**config.mk**
```make
export PLATFORM = asap7
export DESIGN_NAME = freq_meter
export DESIGN_NICKNAME = d
export VERILOG_FILES = /design/src/rtl/freq_meter.sv
export SDC_FILE = /design/constraint.sdc
export NUM_CORES = 1
export LEC_CHECK = 0
export ABC_AREA = 0
export ABC_CLOCK_PERIOD_IN_PS = 585
export BUFFER_PORTS_ARGS = -buffer_cell BUFx2_ASAP7_75t_R
export CORE_UTILIZATION = 60
export CORNER = TC
export DETAILED_ROUTE_END_ITERATION = 7
export HOLD_SLACK_MARGIN = 15.0
export PLACE_DENSITY = 0.82
export SYNTH_ARGS = -nofsm -noshare
export SYNTH_HDL_FRONTEND = slang
export SYNTH_SLANG_ARGS = --single-unit
export TNS_END_PERCENT = 5
```
**constraint.sdc**
```tcl
# times in ps, capacitances in fF
create_clock -name i_clk_FPGA -period 585 [get_ports i_clk_FPGA]
set_input_delay 58.5 -clock i_clk_FPGA [delete_from_list [all_inputs] [get_ports i_clk_FPGA]]
set_output_delay 58.5 -clock i_clk_FPGA [all_outputs]
set_load 2 [all_outputs]
```
**src/rtl/freq_meter.sv**
```systemverilog
// Frequency meter: counts synchronized rising edges of i_signal over a gate
// window of GATE_CYCLES system clocks and reports the count, saturating on overflow.
module freq_meter #(
    parameter int FRECUENCY_IN = 50_000_000,
    parameter int GATE_CYCLES  = FRECUENCY_IN,
    parameter int COUNT_LENGTH = $clog2(FRECUENCY_IN),
    parameter int GATE_LENGTH  = $clog2(GATE_CYCLES)
) (
    input  logic                    i_clk_FPGA,
    input  logic                    i_reset,
    input  logic                    i_enable,
    input  logic                    i_signal,
    output logic [COUNT_LENGTH-1:0] o_frequency,
    output logic                    o_valid,
    output logic                    o_overflow,
    output logic                    o_busy
);

    typedef enum logic {IDLE, MEASURE} state_t;

    localparam logic [COUNT_LENGTH-1:0] EDGE_MAX  = '1;
    localparam logic [GATE_LENGTH-1:0]  GATE_LAST = GATE_LENGTH'(GATE_CYCLES - 1);

    state_t                  state;
    logic                    s1, s2, s3;
    logic                    edge_pulse;
    logic [GATE_LENGTH-1:0]  gate_cnt;
    logic [COUNT_LENGTH-1:0] edge_cnt;
    logic [COUNT_LENGTH-1:0] edge_next;
    logic                    ovf;
    logic                    ovf_next;
    logic                    at_max;
    logic                    last_cycle;

    assign edge_pulse = s2 & ~s3;
    assign at_max     = (edge_cnt == EDGE_MAX);
    assign last_cycle = (gate_cnt == GATE_LAST);

    // Count including this cycle's edge, so the last gate cycle is never lost.
    assign edge_next = (edge_pulse && !at_max) ? edge_cnt + 1'b1 : edge_cnt;
    assign ovf_next  = ovf | (edge_pulse & at_max);

    // NOTE: all state uses non-blocking assignments so every flop samples pre-edge values.
    always_ff @(posedge i_clk_FPGA) begin
        if (i_reset) begin
            state       <= IDLE;
            s1          <= 1'b0;
            s2          <= 1'b0;
            s3          <= 1'b0;
            gate_cnt    <= '0;
            edge_cnt    <= '0;
            ovf         <= 1'b0;
            o_frequency <= '0;
            o_valid     <= 1'b0;
            o_overflow  <= 1'b0;
            o_busy      <= 1'b0;
        end else begin
            s1      <= i_signal;
            s2      <= s1;
            s3      <= s2;
            o_valid <= 1'b0;

            case (state)
                IDLE: begin
                    gate_cnt <= '0;
                    edge_cnt <= '0;
                    ovf      <= 1'b0;
                    if (i_enable) begin
                        state  <= MEASURE;
                        o_busy <= 1'b1;
                    end
                end
                MEASURE: begin
                    if (last_cycle) begin
                        o_frequency <= edge_next;
                        o_overflow  <= ovf_next;
                        o_valid     <= 1'b1;
                        gate_cnt    <= '0;
                        edge_cnt    <= '0;
                        ovf         <= 1'b0;
                        if (!i_enable) begin
                            state  <= IDLE;
                            o_busy <= 1'b0;
                        end
                    end else if (!i_enable) begin
                        state    <= IDLE;
                        o_busy   <= 1'b0;
                        gate_cnt <= '0;
                        edge_cnt <= '0;
                        ovf      <= 1'b0;
                    end else begin
                        gate_cnt <= gate_cnt + 1'b1;
                        edge_cnt <= edge_next;
                        ovf      <= ovf_next;
                    end
                end
                default: state <= IDLE;
            endcase
        end
    end

endmodule
```
## Word level (Yosys, flattened, before mapping)

Cells that the tools add are included.

- Reduce and logical (&&, ||, !) cells: 5
- Bitwise logic cells: 5
- Muxes and demuxes: 15
- Add/sub/neg operators: 2
- Equality and inequality tests: 4

Operator list:

| cell | count |
|---|---|
| $mux 26 | 5 |
| $pmux 26 s2 | 2 |
| $add 26x1->26 const B | 2 |
| $eq 26x26->1 const B | 2 |
| $mux 1 | 6 |
| $ne 2x2->1 const B | 2 |
| $pmux 1 s2 | 2 |
| $reduce_and 2->1 | 2 |
| $and 1x1->1 | 2 |
| $not 1->1 | 2 |
| $reduce_or 2->1 | 1 |
| $logic_and 1x1->1 | 1 |
| $logic_not 1->1 | 1 |
| $or 1x1->1 | 1 |

- Word-level logic and storage cells: 42
- Output and inout port bits: 29
- Bits in registers: 86
- Bits of input ports: 4

## Logic depth before layout (Yosys ltp)

Gate-level depths: netlist of run 1.

- Word-level depth: 7
- Gate-level depth with buffers: 8
- Depth with buffers taken out: 6

## Least setup slack after synthesis of run 1

No wires, ideal clock.

- Kind: register to register
- Start: register gate_cnt[0]
- End: register gate_cnt[23]
- Clock period less this slack: 356.9 ps
- Library setup time: 20.1 ps
- Required time: 564.9 ps
- Arrival time: 336.7 ps
- Setup slack: 228.1 ps
- Buffers on the path: 1
- Cell stages (with the launch flop): 8
- Cell sequence: DFFHQNx1 -> OR5x1 -> OR4x1 -> OR5x1 -> BUFx3 -> OR3x2 -> OAI21x1 -> OA211x2

- Word-level cells in the longest chain between the ends: 4
- Elaborated cells between the ends (all ways): 5
- Classes of those cells: add/sub (1); eq/ne (1); mux (3)

Ends and longest elaborated chain:

| item | RTL line | source |
|---|---|---|
| start, declared | 27 | `logic [GATE_LENGTH-1:0] gate_cnt;` |
| start signal, assigned | 92 | `gate_cnt <= gate_cnt + 1'b1;` |
| $add 26x1->26 | 92 |  |
| $mux 26 | 85 | `end else if (!i_enable) begin` |
| $mux 26 (*) | 74 | `if (last_cycle) begin` |
| $pmux 26 s2 (*) | 63 | `case (state)` |

Every way passes the cells marked *; elsewhere a longest branch is shown, timed or not.
A chain may end at the register's enable or synchronous reset.

## Worst setup path after layout of run 1

- Start: register gate_cnt[0]
- End: register o_frequency[13]

- Word-level cells in the longest chain between the ends: 2

Ends and longest elaborated chain:

| item | RTL line | source |
|---|---|---|
| $eq 26x26->1 | 37 | `assign last_cycle = (gate_cnt == GATE_LAST);` |
| $reduce_and 2->1 (no line) | n/a |  |
| end signal, assigned | 75 | `o_frequency <= edge_next;` |
| end, declared | 13 | `output logic [COUNT_LENGTH-1:0] o_frequency,` |

Every way passes these cells.

==> flow_summary.rst, run 1 <==
.. list-table::
   :header-rows: 1

   * - Metric
     - Value
   * - Status
     - completed
   * - CP max stage cell
     - AO21x1
   * - Final setup violation count
     - 0
   * - Total count of hold-check failures in the final report
     - 0
   * - CTS Buf Count
     - 9
   * - Clock-pin transition on the worst setup and hold timing paths
     - 46 ps
   * - Cell family contributing the most delay on the critical path
     - simple AND/OR/NAND/NOR gates
   * - Top-count cell post-synth
     - DFFHQNx1
   * - Leakage power summed over all cells
     - 53.3 nW
   * - Pre-CTS WS
     - 190 ps
   * - Top-Level Pins
     - 33
   * - Number of instances in the placed design
     - 486
   * - Leading area contributor after synthesis
     - DFFHQNx1
   * - Routed via count divided by cell count
     - 6.88
   * - Setup slack of the worst register-to-register path
     - 182 ps
   * - Clock H-tree levels
     - 3
   * - Post-CTS Repair Setup Buffers
     - 0
   * - Largest net degree at the start of global routing
     - 44
   * - Vias in the first global route
     - 3,320
   * - Worst relative slew slack
     - 0.506
   * - Required time of the critical path
     - 649 ps
   * - Worst clock skew
     - 7.95 ps
   * - Clock Tree Root
     - BUFx2
   * - Final Cycle Share
     - 0.690
   * - Delay of the slowest critical-path stage
     - 85 ps
   * - Final net count
     - 437
   * - Critical R2R Launch
     - gate_cnt[0]
   * - Worst R2R Path Depth
     - 6
   * - Worst Hold Class
     - in2reg
   * - Synthesis-stage register bit count
     - 86
   * - Maximum clock insertion buffer count
     - 2
   * - Wire length per cell after detailed routing
     - 1.71 µm
   * - Gr usage total
     - 0.0819
   * - Setup TNS after final layout
     - 0 ps
   * - Final instance count without filler cells
     - 506
   * - Endpoint of the worst register-to-register path
     - o_frequency[13]
   * - Library cells used by synthesis
     - 29
   * - Total routed wirelength
     - 864 µm
   * - Half-perimeter wire length after placement
     - 622 µm
   * - Max-slew violation total from the final report
     - 0
   * - Total routed wire length on the M2 layer
     - 346 µm
   * - Global route total overflow
     - 0
   * - RSZ-0062 raised after global routing
     - no
   * - Cells on Worst Hold Path
     - 3
   * - Die outline area
     - 132 µm²
   * - Cells taking the most area after synthesis
     - DFFHQNx1 (46%), OR4x1 (5.1%), NOR2x1 (4.7%), AND2x2 (4.0%), AND3x1 (4.0%)
   * - Highest net fanout along the worst path
     - 14
   * - Top FF cell, synth
     - DFFHQNx1
   * - Number of nets in the synthesized netlist
     - 403
   * - Slew at the pin closest to its max-slew limit
     - 158 ps
   * - Total power of the final layout
     - 0.000293 W
   * - Post-Syn Area per Cell
     - 0.135 µm²
   * - Worst path buffer plus inverter count
     - 2
   * - Max Freq
     - 2480 MHz
   * - Initial core utilization
     - 0.623
   * - Floorplan die width
     - 11.5 µm
   * - Pwr Density
     - 4920 nW/µm²
   * - Data arrival time at the worst-slack endpoint
     - 468 ps
   * - Total standard cell area after synthesis
     - 54.0 µm²
   * - Number of rows created at floorplan
     - 34
   * - Minimum setup slack in the final design
     - 182 ps
   * - Share of post-route cells with drive strength above 1
     - 0.253
   * - Cell breakdown of the critical path
     - OR5x1 -> OR4x1 -> INVx1 -> AO21x1 -> BUFx3 -> OAI22x1
   * - Core footprint
     - 86.8 µm²
   * - Post-cts sizing count
     - 0
   * - IO Port Bufs
     - 32
   * - Number of max-cap violations
     - 0
   * - Drt drc
     - 0
   * - Critical Setup Path Class
     - reg2reg
   * - Via total after detailed routing
     - 3,483
   * - Die span in y
     - 11.5 µm
   * - Initial detailed-routing violation count
     - 101
   * - Hold Path End
     - s3
   * - Registers with the most flip-flops
     - edge_cnt x26, gate_cnt x26, o_frequency x26
   * - Insertion delay to the later sink of the worst-skew pair
     - 69 ps
   * - Number of inserted filler cells in the final layout
     - 467
   * - CTS tree
     - built
   * - Drt pass-1 iters
     - 3
   * - Share of synthesized area occupied by flip-flops and latches
     - 0.464
   * - M3 layer wire length in the routed design
     - 433 µm
   * - Cell types with the highest counts after synthesis
     - DFFHQNx1 (86), INVx1 (46), NOR2x1 (29), OR4x1 (27)
   * - Startpoint of the worst hold path
     - i_reset
   * - Async set or reset register ratio after synthesis
     - 0
   * - Critical Path End Type
     - flip-flop
   * - Final cell area excluding filler cells
     - 59.6 µm²
   * - Post-Syn Instances
     - 399
   * - Remaining number of nets flagged by the antenna check after routing
     - 0
   * - Ant diodes
     - 0
   * - Layout area overhead
     - 10.3%
   * - Area share of the largest cell type after synthesis
     - 0.464
   * - Placed cell areas
     - 57.4 µm²
   * - First-pass GRT wire length
     - 1460 µm
   * - Maximum vdd ir drop
     - 1.72 mV
   * - CTS Sinks
     - 86
   * - Synth warn
     - 1
   * - WL M4
     - 66 µm
   * - Startpoint type of the worst setup path
     - flip-flop
   * - Global placer's final weighted congestion
     - 0.518
   * - Minimum clock period after layout
     - 403 ps
[what timing repair did]
| action | CTS | global route |
|---|---|---|
| setup endpoints to repair | 0 | 0 |
| hold buffers | 3 | 1 |
| hold endpoints to repair | 5 | 1 |
[per-stage QoR]
step	hold WS (ps)	utilization
after global routing	15.0	0.687
after global placement	49.2	0.662
final	20.7	0.687
after floorplan	48.6	-
after detailed placement	49.5	0.662
after CTS	15.6	0.686
[cells by family (layout without fill, tap and decap cells)]
logic type | Yosys count | after routing | synth area share
xor gates and xnor gates | 12 | 12 | 0.0356
AOI/OAI and AO/OA | 65 | 65 | 0.138
adders and majority gates | 1 | 1 | 0.00243
and+or+nand+nor | 175 | 175 | 0.303
DFF | 86 | 86 | 0.464
buffers and inverters | 60 | 99 | 0.0566
[tightest hold or removal path, cell delays in order]
cell and delay (ps):
BUFx2 13, BUFx2 25, NOR2x1 12
[per-layer routing]
layer / track usage / up-vias / share of wire
M1: - / 1439 / -
M2: 0.177 / 1876 / 0.40
M3: 0.170 / 142 / 0.50
M4: 0.0328 / 26 / 0.076
M5: 0.0199 / 0 / 0.021
M6: 0 / 0 / 0
M7: 0 / - / 0
[cell type report]
cell class	count	area [µm²]	area share
tap	68	1.98	0.0333
clock inverter	4	0.394	0.00661
sequential	86	25.1	0.421
multi-input combinational	253	25.9	0.435
inverter	46	2.01	0.0338
clock buffer	12	1.50	0.0252
timing repair buffer	37	2.71	0.0455
[how the worst max path moves through the flow]
stage / slack [ps] / depth (start not counted) / start / to
after detailed placement: 190 / 6 / gate_cnt[0] / o_frequency[21]
final: 182 / 6 / gate_cnt[0] / o_frequency[13]
after floorplan: 228 / 7 / gate_cnt[0] / gate_cnt[23]
after global routing: 166 / 6 / gate_cnt[0] / o_frequency[13]
after CTS: 182 / 6 / gate_cnt[0] / o_frequency[14]
after global placement: 196 / 6 / gate_cnt[0] / o_frequency[11]
[placed cells by master (no fill, tap or decap), drive strengths merged, types with 4 or more instances in the layout]
cell type   n
OR2        10
OA21        4
AO21       21
AOI21       4
OR4        27
NOR2       29
OAI21      16
DFFHQN     86
OAI22      12
AND2       25
XOR2        9
AND4        5
AND3       25
OA211       4
OR5        10
BUF        49
INV        50
OR3        17
NAND2      22
[report_power, final]
group / leakage, nW / switching (W) / total, W / internal [W]
Combinational: 32.1 / 0.00000442 / 0.00000657 / 0.00000212
Clock: 2.43 / 0.0000629 / 0.000114 / 0.0000508
Sequential: 18.8 / 0.000000399 / 0.000173 / 0.000173
Total: 53.3 / 0.0000677 / 0.000293 / 0.000226
Power figures use the tool's default switching activity.
==> run 2, diff against run 1 <==
Settings changed: ABC_CLOCK_PERIOD_IN_PS 585 to 330, CORE_UTILIZATION 60 to 54, PLACE_DENSITY 0.82 to 0.78.
Clock period 585 ps to 330 ps, I/O delays scaled along.
==> run 2 against run 1 <==
  * Register-to-register slack got worse by 170 ps
  * Cell area is 8.1% higher
  * First-iteration DRC count shrank 15%
  * Clock-buffer cell count grew 2
  * Critical endpoint is now o_frequency[11]
==> flow_summary.rst, run 2 (synthesis gave the netlist of run 1 again) <==
.. list-table::
   :header-rows: 1

   * - Metric
     - Value
   * - Insertion delay to the later sink of the worst-skew pair
     - 69 ps (about the same)
   * - CTS Buf Count
     - 9 (unchanged)
   * - Commonest non-fill, non-tap cell in the layout
     - DFFHQNx1
   * - Share of power burned in registers
     - 0.558 (-0.032)
   * - Global route total overflow
     - 0 (unchanged)
   * - RSZ-0062 raised after global routing
     - no
   * - First-pass GRT wire length
     - 1520 µm (+4.3%)
   * - Switching share of power
     - 0.212 (-0.0186)
   * - Flip-flop and latch area
     - 25.1 µm² (unchanged)
   * - Highest net fanout along the worst path
     - 10 (-4)
   * - Wire length per cell after detailed routing
     - 1.62 µm (-4.9%)
   * - Largest net degree at the start of global routing
     - 24 (-45%)
   * - Required time of the critical path
     - 382 ps (-267 ps)
   * - Clock-pin transition on the worst setup and hold timing paths
     - 42 ps (-4 ps)
   * - Clock Tree Root
     - BUFx2
   * - M3 layer wire length in the routed design
     - 440 µm (+1.6%)
   * - Routed via count divided by cell count
     - 6.63 (-3.7%)
   * - Die outline area
     - 144 µm² (+9.1%)
   * - Slew at the pin closest to its max-slew limit
     - 81.7 ps (-76.2 ps)
   * - Registers with the most flip-flops
     - edge_cnt x26, gate_cnt x26, o_frequency x26
   * - Pre-CTS WS
     - 14.6 ps (-175 ps)
   * - Final net count
     - 486 (+11%)
   * - Leakage power summed over all cells
     - 63.5 nW (+19%)
   * - Half-perimeter wire length after placement
     - 667 µm (+7.3%)
   * - Clock H-tree levels
     - 3 (unchanged)
   * - Number of max-cap violations
     - 0 (unchanged)
   * - Number of inserted filler cells in the final layout
     - 497 (+6.4%)
   * - Max Freq
     - 3130 MHz (+26%)
   * - Vias in the first global route
     - 3,515 (+5.9%)
   * - Gr usage total
     - 0.0782 (-0.00366)
   * - Share of post-route cells with drive strength above 1
     - 0.329 (+0.0751)
   * - Worst relative slew slack
     - 0.745 (+0.238)
   * - Maximum clock insertion buffer count
     - 2 (unchanged)
   * - Most frequent cells in the layout
     - DFFHQNx1 (86), BUFx2 (51), INVx1 (46)
   * - WL M4
     - 80 µm (+21%)
   * - Gate power share
     - 0.027 (+0.005)
   * - Layout area overhead
     - 19.2%
   * - Worst Hold Class
     - in2reg
   * - CTS tree
     - built
   * - Drt drc
     - 0 (unchanged)
   * - Cell family contributing the most delay on the critical path
     - simple AND/OR/NAND/NOR gates
   * - Clock share of power
     - 0.415 (+0.027)
   * - Global placer's final weighted congestion
     - 0.540 (+4.2%)
   * - Core footprint
     - 96.6 µm² (+11%)
   * - CTS Sinks
     - 86 (unchanged)
   * - Max-slew violation total from the final report
     - 0 (unchanged)
   * - Pwr Density
     - 8530 nW/µm² (+73%)
   * - Remaining number of nets flagged by the antenna check after routing
     - 0 (unchanged)
   * - Initial core utilization
     - 0.560 (-0.0634)
   * - Worst clock skew
     - 7.72 ps (-0.233 ps)
   * - Minimum clock period after layout
     - 320 ps (-83.7 ps)
   * - Maximum vdd ir drop
     - 2.72 mV (+58%)
   * - Status
     - completed
   * - Delay of the slowest critical-path stage
     - 64 ps (-21 ps)
   * - Internal cell power
     - 0.000433 W (+92%)
   * - Total power of the final layout
     - 0.000549 W (+87%)
   * - Ant diodes
     - 0 (unchanged)
   * - Drt pass-1 iters
     - 2 (-1)
   * - Top-Level Pins
     - 33 (unchanged)
   * - Multi-input combinational cell area
     - 25.9 µm² (unchanged)
   * - Final Cycle Share
     - 0.969 (+0.279)
   * - Minimum setup slack in the final design
     - 10.2 ps (-171 ps)
   * - Switching power
     - 0.000117 W (+72%)
   * - Worst path buffer plus inverter count
     - 2 (unchanged)
   * - Cell breakdown of the critical path
     - OR5x1 -> OR4x1 -> BUFx3 -> INVx1 -> NAND2x1 -> OR2x2 -> OAI22x1
   * - Data arrival time at the worst-slack endpoint
     - 372 ps (-96 ps)
   * - IO Port Bufs
     - 32 (unchanged)
   * - Number of rows created at floorplan
     - 36 (+5.9%)
   * - Total count of hold-check failures in the final report
     - 0 (unchanged)
   * - Initial detailed-routing violation count
     - 86 (-15%)
   * - Die span in y
     - 12.0 µm (+4.5%)
   * - CP max stage cell
     - DFFHQNx1
   * - Total routed wirelength
     - 908 µm (+5.1%)
   * - Critical Setup Path Class
     - reg2reg
   * - Startpoint type of the worst setup path
     - flip-flop
   * - Critical Path End Type
     - flip-flop
   * - Via total after detailed routing
     - 3,707 (+6.4%)
   * - Total routed wire length on the M2 layer
     - 367 µm (+6.1%)
   * - Final setup violation count
     - 0 (unchanged)
   * - Floorplan die width
     - 12.0 µm (+4.5%)
==> run 2: timing repair <==
action	CTS	global route
hold buffers	9	1
setup endpoints to repair	0	11
endpoints found under the hold margin	10	1
gates resized for setup	0	0
setup buffers	0	5
==> run 2: per-stage QoR <==
stage	utilization	hold slack (ps)	instance area [µm²]	std cells	setup TNS [ps]
3_3_place_gp	0.632	49.6	61.1	528	0
3_5_place_dp	0.632	50.8	61.1	528	0
2_1_floorplan	-	39.0	54.0	399	-33.5
4_1_cts	0.662	15.1	63.9	553	0
5_1_grt	0.667	20.8	64.4	559	0
6_report	0.667	27.7	64.4	559	0
==> run 2: path summary, 6_finish.rpt <==
check | cells after the start | startpoint | end | slack [ps]
setup / recovery | 7 | gate_cnt[3] | o_frequency[11] | 10
hold / removal | 5 | i_signal | s1 | 28
setup reg to reg | 7 | gate_cnt[3] | o_frequency[11] | 10
hold reg to reg | 1 | s1 | s2 | 48
==> run 2: cell type report <==
type,instances,area share
clock buffer,14,0.0319
clock inverter,2,0.00226
inverter,46,0.0312
multi-input combinational,253,0.402
sequential,86,0.389
tap,72,0.0326
timing repair buffer,86,0.111
==> run 2: layer usage <==
metal,up-vias,part of all wire,GRT usage
M7,-,0,0
M6,0,0,0
M5,0,0.021,0.0230
M4,26,0.088,0.0288
M3,164,0.48,0.154
M2,1980,0.40,0.177
M1,1537,-,-
==> run 2: tightest hold or removal path, delay by kind of cell <==
family,cells,cell delay [ps]
buffers and inverters,4,66
AND/OR/NAND/NOR,1,17
==> run 2: power groups by stage <==
stage	logic, W	clock network (W)	registers [W]
2_1_floorplan	0.00000957	0	0.000321
3_3_place_gp	0.0000123	0	0.000321
3_5_place_dp	0.0000124	0	0.000321
4_1_cts	0.0000140	0.000228	0.000307
5_1_grt	0.0000157	0.000240	0.000307
6_report	0.0000150	0.000228	0.000307
==> run 3, diff against run 2 <==
Settings changed: MAX_ROUTING_LAYER set to M5.
==> run 3 against run 2 <==
  * Non-clock buffer count shrank 1
  * Worst hold slack lost 0.32 ps
  * First-iteration DRC count grew 10%
  * Register-to-register slack gained 3 ps
  * Cell area shrank 0.16%
  * Routed wire length grew 0.77%
  * Die area is the same
  * Sequential power is essentially flat
  * Combinational power is essentially flat
  * Core utilization shrank 0.11 points
  * Sequential share of layout area grew 0.084 points
  * Total power shrank 1.8%
==> flow_summary.rst, run 3 (synthesis gave the netlist of run 1 again) <==
.. list-table::
   :header-rows: 1

   * - Metric
     - Value
   * - Status
     - completed
   * - Core footprint
     - 96.6 µm² (unchanged)
   * - Final setup violation count
     - 0 (unchanged)
   * - RSZ-0062 raised after global routing
     - no
   * - Clock Tree Root
     - BUFx2
   * - Final instance count without filler cells
     - 558 (-0.18%)
   * - Max Freq
     - 3150 MHz (+0.82%)
   * - Internal cell power
     - 0.000419 W (-3.2%)
   * - Worst path buffer plus inverter count
     - 2 (unchanged)
   * - Share of post-route cells with drive strength above 1
     - 0.329 (+0.000676)
   * - Switching share of power
     - 0.224 (+0.0116)
   * - Layout area overhead
     - 19.0%
   * - Routed via count divided by cell count
     - 6.61 (-0.25%)
   * - Maximum vdd ir drop
     - 2.93 mV (+7.8%)
   * - Share of power burned in registers
     - 0.568 (+0.010)
   * - Most frequent cells in the layout
     - DFFHQNx1 (85), BUFx2 (52), INVx1 (46)
   * - Placed cell areas
     - 61.1 µm² (unchanged)
   * - Total count of hold-check failures in the final report
     - 0 (unchanged)
   * - Number of rows created at floorplan
     - 36 (unchanged)
   * - Vias in the first global route
     - 3,495 (-0.57%)
   * - Delay of the slowest critical-path stage
     - 63 ps (about the same)
   * - CTS Sinks
     - 86 (unchanged)
   * - Cell family contributing the most delay on the critical path
     - simple AND/OR/NAND/NOR gates
   * - Gr usage total
     - 0.104 (+0.0254)
   * - Gate power share
     - 0.028 (about the same)
   * - Largest net degree at the start of global routing
     - 24 (unchanged)
   * - Drt pass-1 iters
     - 3 (+1)
   * - Initial detailed-routing violation count
     - 95 (+10%)
   * - Startpoint of the worst hold path
     - i_signal
   * - Final net count
     - 485 (-0.21%)
   * - CTS Buf Count
     - 9 (unchanged)
   * - Total power of the final layout
     - 0.000540 W (-1.8%)
   * - Setup slack of the worst register-to-register path
     - 13 ps (+3 ps)
   * - Clock-pin transition on the worst setup and hold timing paths
     - 42 ps (about the same)
   * - CTS tree
     - built
   * - Wire length per cell after detailed routing
     - 1.64 µm (+0.95%)
   * - Critical Setup Path Class
     - reg2reg
   * - Top-Level Pins
     - 33 (unchanged)
   * - Critical R2R Launch
     - gate_cnt[4]
   * - Commonest non-fill, non-tap cell in the layout
     - DFFHQNx1
   * - Switching power
     - 0.000121 W (+3.6%)
   * - Insertion delay to the later sink of the worst-skew pair
     - 69 ps (about the same)
   * - Clock share of power
     - 0.404 (-0.011)
   * - CP max stage cell
     - DFFHQNx1
   * - Required time of the critical path
     - 399 ps (+17 ps)
   * - Leakage power summed over all cells
     - 63.4 nW (-0.25%)
   * - Worst relative slew slack
     - 0.727 (-0.0176)
   * - Worst R2R Path Depth
     - 6 (-1)
   * - Final cell area excluding filler cells
     - 64.3 µm² (-0.16%)
   * - Endpoint of the worst register-to-register path
     - edge_cnt[2]
   * - Minimum clock period after layout
     - 317 ps (-2.61 ps)
   * - Slew at the pin closest to its max-slew limit
     - 87.4 ps (+5.64 ps)
   * - Half-perimeter wire length after placement
     - 680 µm (+1.9%)
   * - Clock H-tree levels
     - 3 (unchanged)
   * - Worst clock skew
     - 7.20 ps (-0.512 ps)
   * - Final Cycle Share
     - 0.961 (-0.00792)
   * - First-pass GRT wire length
     - 1540 µm (+1.1%)
   * - Data arrival time at the worst-slack endpoint
     - 386 ps (+14 ps)
   * - Global placer's final weighted congestion
     - 0.615 (+14%)
   * - IO Port Bufs
     - 32 (unchanged)
   * - Total routed wirelength
     - 915 µm (+0.77%)
   * - Floorplan die width
     - 12.0 µm (unchanged)
   * - Via total after detailed routing
     - 3,691 (-0.43%)
   * - Initial core utilization
     - 0.560 (unchanged)
   * - Worst Hold Class
     - in2reg
   * - Pwr Density
     - 8390 nW/µm² (-1.6%)
   * - Startpoint type of the worst setup path
     - flip-flop
   * - Number of max-cap violations
     - 0 (unchanged)
   * - Ant diodes
     - 0 (unchanged)
   * - Remaining number of nets flagged by the antenna check after routing
     - 0 (unchanged)
   * - Critical path launch point
     - gate_cnt[4]
   * - Die span in y
     - 12.0 µm (unchanged)
   * - Cells on Worst Hold Path
     - 5 (unchanged)
   * - Maximum clock insertion buffer count
     - 2 (unchanged)
   * - Hold Path End
     - s1
   * - Max-slew violation total from the final report
     - 0 (unchanged)
   * - Global route total overflow
     - 0 (unchanged)
   * - Critical Path End Type
     - flip-flop
   * - Drt drc
     - 0 (unchanged)
   * - Highest net fanout along the worst path
     - 22 (+12)
   * - Registers with the most flip-flops
     - edge_cnt x26, gate_cnt x26, o_frequency x26
   * - Cell breakdown of the critical path
     - OR5x1 -> OR4x1 -> BUFx3 -> OA21x2 -> BUFx6f -> AND2x2
   * - Die outline area
     - 144 µm² (unchanged)
   * - Number of instances in the placed design
     - 528 (unchanged)
## run 3: how the worst max path moves through the flow
stage,end,slack (ps),cells past startpoint
final,edge_cnt[2],13,6
after global routing,o_frequency[19],3,6
after CTS,o_frequency[21],9,7
after detailed placement,gate_cnt[23],14,6
after global placement,gate_cnt[23],20,6
after floorplan,gate_cnt[23],-27,7
## run 3: repair_timing
action                                 4_1_cts  5_1_grt
setup buffers                                0        3
gates resized for setup                      0        2
hold buffers                                10        1
setup endpoints to repair                    0       11
endpoints found under the hold margin       10        1
## run 3: per-layer routing
layer	track usage	wire length [µm]	up-vias
M1	-	-	1535
M2	0.173	358	1984
M3	0.162	460	141
M4	0.0263	74	31
M5	0.0267	21	0
M6	-	0	0
M7	-	0	-
## run 3: layout make-up
cell class | instances | area (µm²)
fillers | 528 | 32.2
multi-input cells | 253 | 26.0
flip-flops and latches | 86 | 25.1
repair buffers | 85 | 7.04
well taps | 72 | 2.10
inverters | 46 | 2.01
clock buffers | 12 | 1.74
clock inverters | 4 | 0.365
## run 3: through the flow
stage                     setup slack [ps]  hold slack (ps)  utilization  setup TNS, ps
after global routing                  2.66             20.2        0.666              0
after CTS                             9.22             16.6        0.662              0
after global placement                20.3             49.5        0.632              0
after floorplan                      -26.9             39.0            -          -33.5
final                                 12.9             27.4        0.666              0
after detailed placement              14.1             50.5        0.632              0
## run 3: worst reg2reg max path, stage by stage, from the launching register on
cell      delay, ps
DFFHQNx1         63
OR5x1            60
OR4x1            45
BUFx3            25
OA21x2           54
BUFx6f           42
AND2x2           29
## run 3: power by group through the flow
stage           logic [W]  clock network, W  registers (W)
2_1_floorplan  0.00000957                 0       0.000321
3_3_place_gp    0.0000123                 0       0.000321
3_5_place_dp    0.0000124                 0       0.000321
4_1_cts         0.0000141          0.000220       0.000307
5_1_grt         0.0000156          0.000230       0.000307
6_report        0.0000150          0.000218       0.000307
